## src/rtl/m16_pkg.sv

```systemverilog
// Constants and types shared by the M16 imitator frame-RAM writer and reader.
package m16_pkg;

  localparam int M16_ADDR_W    = 11;
  localparam int M16_DATA_W    = 12;
  localparam int M16_HALF_SIZE = 1024;

  typedef enum logic [1:0] {
    IDLE  = 2'd0,
    PRIME = 2'd1,
    SHIFT = 2'd2
  } rd_state_e;

endpackage

```

## src/rtl/manchester_encoder.sv

```systemverilog
// Manchester half-bit generator: a loaded bit is driven as-is for HALF_PERIOD
// clocks, then inverted for HALF_PERIOD clocks; bit_done_o marks the final clock.
module manchester_encoder #(
  parameter int HALF_PERIOD = 2
) (
  input  logic clk_i,
  input  logic reset_i,
  input  logic bit_i,
  input  logic load_i,
  output logic dout_o,
  output logic bit_done_o
);

  localparam int PH_W = (HALF_PERIOD > 1) ? $clog2(HALF_PERIOD) : 1;
  localparam logic [PH_W-1:0] PH_LAST = PH_W'(HALF_PERIOD - 1);

  logic [PH_W-1:0] ph_q, ph_d;
  logic            half_q, half_d;
  logic            bit_q, bit_d;

  always_comb begin
    ph_d   = ph_q;
    half_d = half_q;
    bit_d  = bit_q;
    if (load_i) begin
      bit_d  = bit_i;
      ph_d   = '0;
      half_d = 1'b0;
    end else if (ph_q == PH_LAST) begin
      ph_d   = '0;
      half_d = ~half_q;
    end else begin
      ph_d = ph_q + PH_W'(1);
    end
  end

  always_ff @(posedge clk_i) begin
    if (reset_i) begin
      ph_q   <= '0;
      half_q <= 1'b0;
    end else begin
      ph_q   <= ph_d;
      half_q <= half_d;
    end
  end

  always_ff @(posedge clk_i) begin
    bit_q <= bit_d;
  end

  assign dout_o     = bit_q ^ half_q;
  assign bit_done_o = half_q && (ph_q == PH_LAST);

endmodule

```

## src/rtl/ram_frame_reader.sv

```systemverilog
// Streams 12-bit words from the frame RAM as a gapless MSB-first Manchester line,
// toggling buf_switch as each half-buffer is consumed so the writer can refill it.
module ram_frame_reader
  import m16_pkg::*;
#(
  parameter int ADDR_W      = M16_ADDR_W,
  parameter int DATA_W      = M16_DATA_W,
  parameter int HALF_SIZE   = M16_HALF_SIZE,
  parameter int HALF_PERIOD = 2,
  parameter int RD_LAT      = 2
) (
  input  logic              clk,
  input  logic              reset,
  input  logic              enable,
  input  logic [DATA_W-1:0] q,
  output logic [ADDR_W-1:0] rdaddress,
  output logic              dout,
  output logic              word_strobe,
  output logic              buf_switch,
  output logic              busy
);

  localparam int WORD_CLKS = DATA_W * 2 * HALF_PERIOD;
  localparam int CYC_W     = $clog2(WORD_CLKS);
  localparam int PC_W      = (RD_LAT > 0) ? $clog2(RD_LAT + 1) : 1;

  localparam logic [CYC_W-1:0] CYC_LAST    = CYC_W'(WORD_CLKS - 1);
  localparam logic [CYC_W-1:0] CYC_PRELAST = CYC_W'(WORD_CLKS - 2);
  localparam logic [CYC_W-1:0] CYC_FETCH   = CYC_W'(RD_LAT + 1);
  localparam logic [PC_W-1:0]  PC_LAST     = PC_W'(RD_LAT);

  // The prefetch slot must land strictly before the word's last clock.
  if (WORD_CLKS <= RD_LAT + 2) begin : g_bad_latency
    $error("ram_frame_reader: DATA_W*2*HALF_PERIOD must exceed RD_LAT+2");
  end
  if ((HALF_SIZE <= 0) || ((HALF_SIZE & (HALF_SIZE - 1)) != 0) || (HALF_SIZE > (1 << ADDR_W))) begin : g_bad_half
    $error("ram_frame_reader: HALF_SIZE must be a power of two dividing 2**ADDR_W");
  end

  rd_state_e         state_q, state_d;
  logic [PC_W-1:0]   pcnt_q, pcnt_d;
  logic [CYC_W-1:0]  cyc_q, cyc_d;
  logic [ADDR_W-1:0] rdaddress_q, rdaddress_d;
  logic              buf_switch_q, buf_switch_d;
  logic              word_strobe_q, word_strobe_d;
  logic [DATA_W-1:0] shreg_q, shreg_d;
  logic [DATA_W-1:0] hold_q, hold_d;

  logic              enc_load, enc_bit, enc_dout, bit_done;
  logic              prime_last, word_last, load_word, half_end;
  logic [ADDR_W-1:0] word_addr;

  manchester_encoder #(
    .HALF_PERIOD (HALF_PERIOD)
  ) u_enc (
    .clk_i      (clk),
    .reset_i    (reset),
    .bit_i      (enc_bit),
    .load_i     (enc_load),
    .dout_o     (enc_dout),
    .bit_done_o (bit_done)
  );

  // rdaddress already points one past the word on the line.
  assign word_addr  = rdaddress_q - ADDR_W'(1);
  assign half_end   = (word_addr == ADDR_W'(HALF_SIZE - 1)) || (word_addr == '1);
  assign prime_last = (state_q == PRIME) && (pcnt_q == PC_LAST);
  assign word_last  = (state_q == SHIFT) && (cyc_q == CYC_LAST);
  assign load_word  = prime_last || (word_last && enable);

  always_comb begin
    state_d       = state_q;
    pcnt_d        = '0;
    cyc_d         = '0;
    rdaddress_d   = rdaddress_q;
    buf_switch_d  = buf_switch_q;
    word_strobe_d = load_word;
    shreg_d       = shreg_q;
    hold_d        = hold_q;
    enc_load      = 1'b0;
    enc_bit       = shreg_q[DATA_W-2];
    case (state_q)
      IDLE: begin
        if (enable) state_d = PRIME;
      end
      PRIME: begin
        pcnt_d = pcnt_q + PC_W'(1);
        if (prime_last) begin
          state_d     = SHIFT;
          shreg_d     = q;
          enc_load    = 1'b1;
          enc_bit     = q[DATA_W-1];
          rdaddress_d = rdaddress_q + ADDR_W'(1);
        end
      end
      SHIFT: begin
        cyc_d = cyc_q + CYC_W'(1);
        if (cyc_q == CYC_FETCH) hold_d = q;
        // Toggle lands one clock early so it is visible on the word's last clock.
        if ((cyc_q == CYC_PRELAST) && half_end) buf_switch_d = ~buf_switch_q;
        if (word_last) begin
          cyc_d = '0;
          if (enable) begin
            shreg_d     = hold_q;
            enc_load    = 1'b1;
            enc_bit     = hold_q[DATA_W-1];
            rdaddress_d = rdaddress_q + ADDR_W'(1);
          end else begin
            state_d = IDLE;
          end
        end else if (bit_done) begin
          shreg_d  = shreg_q << 1;
          enc_load = 1'b1;
        end
      end
      default: state_d = IDLE;
    endcase
  end

  always_ff @(posedge clk) begin
    if (reset) begin
      state_q       <= IDLE;
      pcnt_q        <= '0;
      cyc_q         <= '0;
      rdaddress_q   <= '0;
      buf_switch_q  <= 1'b0;
      word_strobe_q <= 1'b0;
    end else begin
      state_q       <= state_d;
      pcnt_q        <= pcnt_d;
      cyc_q         <= cyc_d;
      rdaddress_q   <= rdaddress_d;
      buf_switch_q  <= buf_switch_d;
      word_strobe_q <= word_strobe_d;
    end
  end

  always_ff @(posedge clk) begin
    shreg_q <= shreg_d;
    hold_q  <= hold_d;
  end

  assign rdaddress   = rdaddress_q;
  assign dout        = (state_q == SHIFT) && enc_dout;
  assign word_strobe = word_strobe_q;
  assign buf_switch  = buf_switch_q;
  assign busy        = (state_q != IDLE);

endmodule

```

## config.mk

```make
export PLATFORM = asap7
export DESIGN_NAME = ram_frame_reader
export DESIGN_NICKNAME = d
export VERILOG_FILES = /design/src/rtl/m16_pkg.sv /design/src/rtl/manchester_encoder.sv /design/src/rtl/ram_frame_reader.sv
export SDC_FILE = /design/constraint.sdc
export NUM_CORES = 1
export LEC_CHECK = 0
export BUFFER_PORTS_ARGS = -buffer_cell BUFx4_ASAP7_75t_R
export CAP_MARGIN = 20
export CORE_MARGIN = 1
export CORE_UTILIZATION = 53
export CORNER = WC
export DETAILED_ROUTE_END_ITERATION = 12
export GPL_TIMING_DRIVEN = 0
export MAX_ROUTING_LAYER = M5
export PLACE_DENSITY = 0.78
export SLEW_MARGIN = 15
export SYNTH_ARGS = -nofsm -noshare
export SYNTH_HDL_FRONTEND = slang
export SYNTH_SLANG_ARGS = --single-unit
```

## constraint.sdc

```tcl
# times in ps, capacitances in fF
create_clock -name clk -period 500 [get_ports clk]
set_clock_uncertainty 10 [all_clocks]
set_input_delay 100 -clock clk [delete_from_list [all_inputs] [get_ports clk]]
set_output_delay 100 -clock clk [all_outputs]
set_load 1 [all_outputs]
```

==> reports/summary.txt, run 1 <==
fin util = 63.2%
origin of the critical flop-to-flop path = cyc_q[1]
Syn Inst Count = 279
main combinational cell family by area after synthesis = simple AND/OR/NAND/NOR gates
max-cap check violation count = 0
Hold Crit Start = reset
TritonCTS Sinks = 49
Adder-Cell Fraction of Synth Area = 0%
worst reg2reg path depth = 6
Switching Share = 23.9%
largest net degree at the start of global routing = 16
worst reg-to-reg setup slack = 10 ps
post-synthesis simple-gate area fraction = 29.4%
Post-Place Worst Slack = -28.1 ps
FF-to-FF End = rdaddress[7]
Final min period = 490 ps
NetSw = 43.1 uW
vias in the first global route = 2444
wire per inst = 1.66 um
Initial Util = 54.2%
CP Capture Type = flop
final wirelength = 633 um
1st-pass router iterations = 4
crit share post-route = 97.9%
worst skew pair latency = 86 ps
routed vias = 2518
GRT Util Overall = 10.3%
register area share after synthesis = 39.9%
commonest non-fill, non-tap cell in the layout = DFFHQNx1
Final setup viols = 0
Reg power frac = 58.9%
CP Data Required Time = 556 ps
global-route wire length before repair = 1.06 mm
mean post-synth cell area = 0.128 um2
RSZ-0062 raised after global routing = yes
type of origin of the critical path = flop
Reg clk slew, reported paths = 69 ps
Layout Cells excl Fill = 382
die span in x = 10.2 um
share of cells above drive strength 1 = 35.1%
crit path DAT = 546 ps
YS warnings = 1
final hold slack = 35.3 ps
post-synthesis compound-gate area fraction = 17.2%
Setup WS post-layout = 10.4 ps
Slew @ Worst Pin = 115 ps
Distinct cells, synth = 29
TritonCTS clock tree = built
GPL Wtd Cong = 0.556
total power = 180 uW
xor and xnor fraction of the mapped netlist area = 4.03%
Lkg Pwr = 575 nW
DRT antenna net count = 0
Final Hold Vio Count = 0
core area = 66.0 um2
Inserted Diodes = 0
pwr dens = 4310 nW/um2
synthesis-stage register bit count = 49
Fmax = 2040 MHz
Root Buffer = BUFx2
outcome = complete, no violations
internal power = 136 uW
Clk pwr share = 25.4%
Peak VDD IR = 1.14 mV
clk buf depth = 2
Final HPWL DP = 462 um
layout net count = 336
Via density = 6.59
worst-path fanout max = 10
Final Slew Violations = 0
H-tree depth = 2
Post-Syn Area = 35.8 um2
slew margin rel. = 64.0%
Area Growth Syn to Fin = 16.7%
HP Class = in -> reg
full die area = 104 um2
commonest cells after routing, fill and taps aside = DFFHQNx1 (49), INVx1 (35), BUFx4 (28), BUFx2 (27), NOR2x1 (26)
Die Y-Extent = 10.2 um
Gate power share = 15.7%
worst hold path depth = 2
IO buf count = 28
Post-Syn Nets = 294
global route total overflow = 0
drt first-iter violations = 84
Remaining DRCs = 0
cts bufs inserted = 5
CTS Hold Bufs = 0
critical setup path kind = reg -> reg
placed cell count = 367
Rows = 30
io pins = 30
WHS Endpoint = word_strobe
-- power groups by stage --
stage | Combinational [mW] | Clock, mW | Sequential [mW]
after global placement | 0.0278 | 0 | 0.110
after CTS | 0.0282 | 0.0461 | 0.106
after floorplan | 0.0236 | 0 | 0.110
final | 0.0283 | 0.0458 | 0.106
after detailed placement | 0.0280 | 0 | 0.110
after global routing | 0.0297 | 0.0488 | 0.107
-- stage by stage --
| step | instance area (um2) | TNS (ps) |
|---|---|---|
| 2_1_floorplan | 35.8 | -5.86 |
| 3_3_place_gp | 40.4 | -333 |
| 3_5_place_dp | 40.4 | -373 |
| 4_1_cts | 41.6 | 0 |
| 5_1_grt | 41.8 | -1.60 |
| 6_report | 41.8 | 0 |
-- metal layers --
layer / share of wire (%) / up-vias / wire (um) / track usage [%]
M6: 0 / 0 / 0 / -
M4: 6.6 / 23 / 42 / 1.84
M7: 0 / - / 0 / -
M3: 46 / 111 / 294 / 15.4
M2: 43 / 1344 / 272 / 18.7
M5: 3.6 / 0 / 23 / 2.50
M1: - / 1040 / - / -
-- layout make-up --
cell class              count  area [um2]
plain buffers              22        1.94
clock buffers               6       0.569
clock inverters             2       0.146
fillers                   364        24.3
inverters                  36        1.59
multi-input cells         172        18.1
flip-flops and latches     49        14.3
well taps                  60        1.75
repair buffers             35        3.37
-- registers in the layout, summed over array words and instances, names as in the netlist --
register	cells
u_enc.half_q	1
rdaddress	11
word_strobe	1
shreg_q	11
pcnt_q	2
u_enc.ph_q	1
buf_switch	1
cyc_q	6
u_enc.bit_q	1
state_q	2
hold_q	12
-- Yosys cell counts, drive strengths merged --
| cell type | count | area share, % |
|---|---|---|
| OR4 | 17 | 4.9 |
| OR3 | 8 | 2.0 |
| BUF | 22 | 5.0 |
| XOR2 | 4 | 1.8 |
| AND2 | 9 | 2.2 |
| AND3 | 21 | 5.2 |
| AND4 | 8 | 2.3 |
| NAND2 | 6 | 1.6 |
| OR5 | 2 | 0.65 |
| AO21 | 12 | 2.9 |
| OAI21 | 11 | 3.6 |
| NOR2 | 26 | 6.4 |
| AO221 | 11 | 4.5 |
| INV | 36 | 4.4 |
| AND5 | 1 | 0.33 |
| OR2 | 5 | 1.2 |
| OA211 | 3 | 0.98 |
| OA33 | 1 | 0.41 |
| XNOR2 | 5 | 2.2 |
| NOR3 | 6 | 2.7 |
| OA21 | 14 | 4.0 |
| OA22 | 2 | 0.81 |
| DFFHQN | 49 | 40 |
-- how the worst max path moves through the flow --
stage	startpoint	endpoint	slack, ps	cells after the start
floorplan	cyc_q[0]	rdaddress[7]	-5	6
detailed placement	cyc_q[0]	shreg_q[4]	-28	7
finish	cyc_q[1]	rdaddress[7]	10	6
CTS	cyc_q[3]	shreg_q[9]	0.2	7
global route	cyc_q[1]	rdaddress[7]	-0.6	6
global placement	cyc_q[0]	shreg_q[6]	-26	7
-- worst max-delay path, stage by stage (launching register included) --
cell and delay, ps:
DFFHQNx1 94, OR4x1 81, OR5x1 81, OA33x2 72, BUFx6f 38, OR5x1 75, OAI21x1 15
-- logic make-up (layout without fill, tap and decap cells) --
kind of cell | count (synthesis) | count (layout)
flops | 49 | 49
simple gates | 109 | 109
buf+inv | 58 | 101
compound gates | 54 | 54
xor+xnor | 9 | 9
-- timing repair --
| item | in CTS | in global routing |
|---|---|---|
| resized for setup | 1 | 3 |
| setup buffers | 5 | 2 |
| pin swaps | 0 | 2 |
| endpoints found under the setup margin | 23 | 15 |
Power figures use the tool's default switching activity.
==> run 2, diff against run 1 <==
- CORE_UTILIZATION: 53 -> 45
- PLACE_DENSITY: 0.78 -> 0.68
==> reports/summary.txt, run 2 (synthesized netlist as in run 1, its figures left out) <==
outcome = complete, no violations (unchanged)
TritonCTS Sinks = 49 (unchanged)
Switching Share = 24.1% (was 23.9%)
Final HPWL DP = 472 um (was 462 um)
type of origin of the critical path = flop (unchanged)
origin of the critical flop-to-flop path = state_q[0] (was cyc_q[1])
Final Slew Violations = 0 (unchanged)
pwr dens = 4230 nW/um2 (was 4310 nW/um2)
internal power = 133 uW (was 136 uW)
Post-Place Worst Slack = -32.2 ps (was -28.1 ps)
CP Capture Type = flop (unchanged)
DRT antenna net count = 0 (unchanged)
RSZ-0062 raised after global routing = no (was yes)
Clk pwr share = 23.9% (was 25.4%)
Lkg Pwr = 571 nW (was 575 nW)
IO buf count = 28 (unchanged)
routed vias = 2546 (was 2518)
wire length on M4 = 40 um (was 42 um)
M2 wire length = 306 um (was 272 um)
TritonCTS clock tree = built (unchanged)
Reg power frac = 60.0% (was 58.9%)
HP Class = in -> reg (unchanged)
CP Data Required Time = 552 ps (was 556 ps)
total power = 176 uW (was 180 uW)
commonest non-fill, non-tap cell in the layout = DFFHQNx1 (unchanged)
Setup WS post-layout = 10.7 ps (was 10.4 ps)
clk buf depth = 2 (unchanged)
Fmax = 2040 MHz (about the same)
final hold slack = 33.2 ps (was 35.3 ps)
CTS Hold Bufs = 0 (unchanged)
Die Y-Extent = 10.9 um (was 10.2 um)
Final setup viols = 0 (unchanged)
vias in the first global route = 2408 (was 2444)
Rows = 32 (was 30)
global-route wire length before repair = 1.09 mm (was 1.06 mm)
Peak VDD IR = 1.37 mV (was 1.14 mV)
global route total overflow = 0 (unchanged)
Reg clk slew, reported paths = 69 ps (about the same)
drt first-iter violations = 66 (was 84)
GPL Wtd Cong = 0.557 (was 0.556)
worst-path fanout max = 10 (unchanged)
slew margin rel. = 63.4% (was 64.0%)
crit share post-route = 97.9% (about the same)
commonest cells after routing, fill and taps aside = DFFHQNx1 (49), INVx1 (35), BUFx4 (28), BUFx2 (27), NOR2x1 (26) (unchanged)
Final Hold Vio Count = 0 (unchanged)
crit path DAT = 541 ps (was 546 ps)
io pins = 30 (unchanged)
wire per inst = 1.72 um (was 1.66 um)
WL M3 = 294 um (unchanged)
Hold Crit Start = reset (unchanged)
Root Buffer = BUFx2 (unchanged)
final wirelength = 664 um (was 633 um)
largest net degree at the start of global routing = 15 (was 16)
critical setup path kind = reg -> reg (unchanged)
cts bufs inserted = 5 (unchanged)
core area = 76.5 um2 (was 66.0 um2)
Gate power share = 16.1% (was 15.7%)
Initial Util = 46.8% (was 54.2%)
Largest Register = hold_q (unchanged)
max reg flops = 12 (unchanged)
Slew @ Worst Pin = 117 ps (was 115 ps)
Area Growth Syn to Fin = 16.6% (was 16.7%)
1st-pass router iterations = 3 (was 4)
Via density = 6.61 (was 6.59)
full die area = 119 um2 (was 104 um2)
layout net count = 335 (was 336)
die span in x = 10.9 um (was 10.2 um)
Inserted Diodes = 0 (unchanged)
DP Area = 40.6 um2 (was 40.4 um2)
NetSw = 42.5 uW (was 43.1 uW)
share of cells above drive strength 1 = 34.9% (was 35.1%)
Final min period = 489 ps (was 490 ps)
Remaining DRCs = 0 (unchanged)
max-cap check violation count = 0 (unchanged)
GRT Util Overall = 8.98% (was 10.3%)
final instance area = 41.7 um2 (was 41.8 um2)
H-tree depth = 2 (unchanged)
Worst Setup SP = state_q[0] (was cyc_q[1])
worst skew pair latency = 85 ps (was 86 ps)
[run 2: cell types whose count changed in the layout (fill, tap and decap cells not counted), sizes merged]
cell	before	now
INV	38	37
[run 2: critical path, cell delays in order, from the launching register on]
cell and delay [ps]:
DFFHQNx1 88, BUFx2 52, INVx2 27, OR5x1 82
OA33x2 74, BUFx6f 38, OR5x1 77, OAI21x1 16
[run 2: power groups by stage]
stage	clock network [mW]	registers, mW	logic, mW
3_3_place_gp	0	0.110	0.0279
4_1_cts	0.0432	0.106	0.0283
3_5_place_dp	0	0.110	0.0281
6_report	0.0422	0.106	0.0283
2_1_floorplan	0	0.110	0.0236
5_1_grt	0.0454	0.106	0.0300
[run 2: layout make-up]
| type | count | area (um2) |
|---|---|---|
| well taps | 64 | 1.87 |
| plain buffers | 22 | 1.94 |
| fillers | 436 | 34.8 |
| clock inverters | 1 | 0.0729 |
| multi-input cells | 172 | 18.1 |
| repair buffers | 34 | 3.30 |
| flip-flops and latches | 49 | 14.3 |
| inverters | 36 | 1.59 |
| clock buffers | 7 | 0.554 |
[run 2: final timing paths]
| check | endpoint | slack [ps] | cells after the start |
|---|---|---|---|
| max reg2reg | rdaddress[7] | 11 | 7 |
| min reg2reg | shreg_q[0] | 86 | 2 |
| max | rdaddress[7] | 11 | 7 |
| min | word_strobe | 33 | 2 |
[run 2: timing repair]
item | 4_1_cts | 5_1_grt
setup endpoints to repair | 24 | 8
resized for setup | 2 | 2
setup buffers | 6 | 0
pin swaps | 1 | 0
cloned | 0 | 0
[run 2: metrics by stage]
step | util (%) | instances | TNS (ps)
after floorplan | - | 279 | -5.86
after global placement | 53.0 | 371 | -414
after detailed placement | 53.0 | 371 | -434
after CTS | 54.5 | 385 | 0
after global routing | 54.5 | 385 | 0
final | 54.5 | 385 | 0
[run 2: per-layer routing]
metal  GRT usage (%)  part of all wire, %  vias to the layer above
M5              2.19                  3.6                        0
M7                 -                    0                        -
M6                 -                    0                        0
M4              1.67                  6.0                       25
M1                 -                    -                     1038
M2              17.1                   46                     1363
M3              12.7                   44                      120
==> run 3, diff against run 2 <==
--- a/constraint.sdc
+++ b/constraint.sdc
@@ -4,3 +4,3 @@
 set_input_delay 100 -clock clk [delete_from_list [all_inputs] [get_ports clk]]
 set_output_delay 100 -clock clk [all_outputs]
-set_load 1 [all_outputs]
+set_load 5 [all_outputs]
==> reports/summary.txt, run 3 (synthesized netlist as in run 1, its figures left out) <==
outcome = complete, no violations (unchanged)
worst-path cell chain = BUFx2, BUFx2, AND3x1, BUFx4 (was BUFx2, INVx2, OR5x1, OA33x2, BUFx6f, OR5x1, OAI21x1)
grt M3 use = 12.7% (unchanged)
routed vias = 2544 (was 2546)
origin of the critical flop-to-flop path = state_q[0] (unchanged)
TritonCTS clock tree = built (unchanged)
NetSw = 42.0 uW (was 42.5 uW)
final wirelength = 660 um (was 664 um)
Remaining DRCs = 0 (unchanged)
critical setup path kind = reg -> out (was reg -> reg)
largest net degree at the start of global routing = 14 (was 15)
Switching Share = 23.9% (was 24.1%)
Die Y-Extent = 10.9 um (unchanged)
commonest cells after routing, fill and taps aside = DFFHQNx1 (49), INVx1 (35), BUFx2 (31), BUFx4 (28), NOR2x1 (26) (was DFFHQNx1 (49), INVx1 (35), BUFx4 (28), BUFx2 (27), NOR2x1 (26))
vias in the first global route = 2372 (was 2408)
Clk pwr share = 23.3% (was 23.9%)
crit share post-route = 97.2% (was 97.9%)
Hold Crit Start = reset (unchanged)
worst-path fanout max = 10 (unchanged)
IO buf count = 28 (unchanged)
GPL Wtd Cong = 0.557 (about the same)
Final Slew Violations = 0 (unchanged)
Slew @ Worst Pin = 119 ps (was 117 ps)
Largest Register = hold_q (unchanged)
global route total overflow = 0 (unchanged)
TritonCTS Sinks = 49 (unchanged)
M4 Use GR = 1.74% (was 1.67%)
max reg flops = 12 (unchanged)
slew margin rel. = 62.8% (was 63.4%)
Fmax = 2060 MHz (was 2040 MHz)
cts bufs inserted = 5 (unchanged)
FF-to-FF End = rdaddress[6] (was rdaddress[7])
1st-pass router iterations = 4 (was 3)
final hold slack = 33.5 ps (was 33.2 ps)
CP max-delay cell = DFFHQNx1 (unchanged)
Via density = 6.57 (was 6.61)
io pins = 30 (unchanged)
Reg clk slew, reported paths = 69 ps (about the same)
die span in x = 10.9 um (unchanged)
worst reg-to-reg setup slack = 18 ps (was 11 ps)
type of origin of the critical path = flop (unchanged)
share of cells above drive strength 1 = 35.3% (was 34.9%)
RSZ-0062 raised after global routing = no (unchanged)
fin util = 54.7% (was 54.5%)
Peak VDD IR = 1.41 mV (was 1.37 mV)
CTS Hold Bufs = 0 (unchanged)
WHS Endpoint = word_strobe (unchanged)
max-cap check violation count = 0 (unchanged)
CP Capture Type = output port (was flop)
Reg power frac = 60.5% (was 60.0%)
H-tree depth = 2 (unchanged)
core area = 76.5 um2 (unchanged)
Final HPWL DP = 461 um (was 472 um)
most used routing layer = M2 (unchanged)
layout net count = 337 (was 335)
WP buf/inv = 3 (unchanged)
Post-Place Worst Slack = -31.4 ps (was -32.2 ps)
worst skew pair latency = 85 ps (about the same)
global-route wire length before repair = 1.09 mm (unchanged)
M2 usage = 17.2% (was 17.1%)
Final Hold Vio Count = 0 (unchanged)
internal power = 133 uW (about the same)
CP peak stage delay = 87 ps (was 88 ps)
Lkg Pwr = 573 nW (was 571 nW)
clk buf depth = 2 (unchanged)
Setup WS post-layout = 14.0 ps (was 10.7 ps)
CP Data Required Time = 390 ps (was 552 ps)
DRT antenna net count = 0 (unchanged)
CP dominant cell by count = BUFx2 (was OR5x1)
full die area = 119 um2 (unchanged)
HP Class = in -> reg (unchanged)
Gate power share = 16.3% (was 16.1%)
commonest non-fill, non-tap cell in the layout = DFFHQNx1 (unchanged)
crit path DAT = 376 ps (was 541 ps)
drt first-iter violations = 41 (was 66)
CP top delay family = buffers and inverters (was simple AND/OR/NAND/NOR gates)
pwr dens = 4190 nW/um2 (was 4230 nW/um2)
Initial Util = 46.8% (unchanged)
Final setup viols = 0 (unchanged)
Root Buffer = BUFx2 (unchanged)
Inserted Diodes = 0 (unchanged)
Final min period = 486 ps (was 489 ps)
Rows = 32 (unchanged)
worst reg2reg path depth = 7 (unchanged)
Area Growth Syn to Fin = 16.9% (was 16.6%)
wire per inst = 1.71 um (was 1.72 um)
GRT Util Overall = 8.95% (was 8.98%)
worst hold path depth = 2 (unchanged)
==> run 3: per-layer routing <==
| layer | up-vias | wire length [um] |
|---|---|---|
| M3 | 115 | 305 |
| M7 | - | 0 |
| M6 | 0 | 0 |
| M5 | 0 | 20 |
| M4 | 27 | 41 |
| M1 | 1042 | - |
| M2 | 1360 | 292 |
==> run 3: worst max-delay path by stage <==
stage,startpoint,to,slack (ps),cells past startpoint
4_1_cts,state_q[1],dout,3,4
3_3_place_gp,cyc_q[0],shreg_q[6],-32,7
2_1_floorplan,cyc_q[0],rdaddress[6],-1,6
3_5_place_dp,cyc_q[0],shreg_q[6],-31,7
5_1_grt,state_q[0],dout,0.4,4
6_report,state_q[0],dout,14,4
==> run 3: what timing repair did <==
action / 4_1_cts / 5_1_grt
gates cloned: 0 / 0
endpoints found under the setup margin: 23 / 12
gates resized for setup: 2 / 2
setup buffers: 6 / 2
pin swaps: 1 / 0
==> run 3: final cells by class <==
cell class	instances	area [um2]
Clock buffer	8	0.583
Sequential cell	49	14.3
Fill cell	431	34.7
Multi-Input combinational cell	172	18.1
Inverter	36	1.59
Timing Repair Buffer	36	3.44
Buffer	22	1.94
Tap cell	64	1.87
==> run 3: power groups by stage <==
stage	sequential (mW)	combinational (mW)	clock, mW
2_1_floorplan	0.110	0.0239	0
3_3_place_gp	0.110	0.0281	0
3_5_place_dp	0.110	0.0283	0
4_1_cts	0.106	0.0285	0.0410
5_1_grt	0.106	0.0301	0.0435
6_report	0.106	0.0286	0.0408
==> run 3: through the flow <==
stage	area (um2)	TNS, ps	power (mW)	instances
5_1_grt	41.8	0	0.180	387
2_1_floorplan	35.8	-1.24	0.134	279
3_5_place_dp	40.6	-398	0.138	371
4_1_cts	41.7	0	0.175	385
3_3_place_gp	40.6	-411	0.138	371
6_report	41.8	0	0.175	387
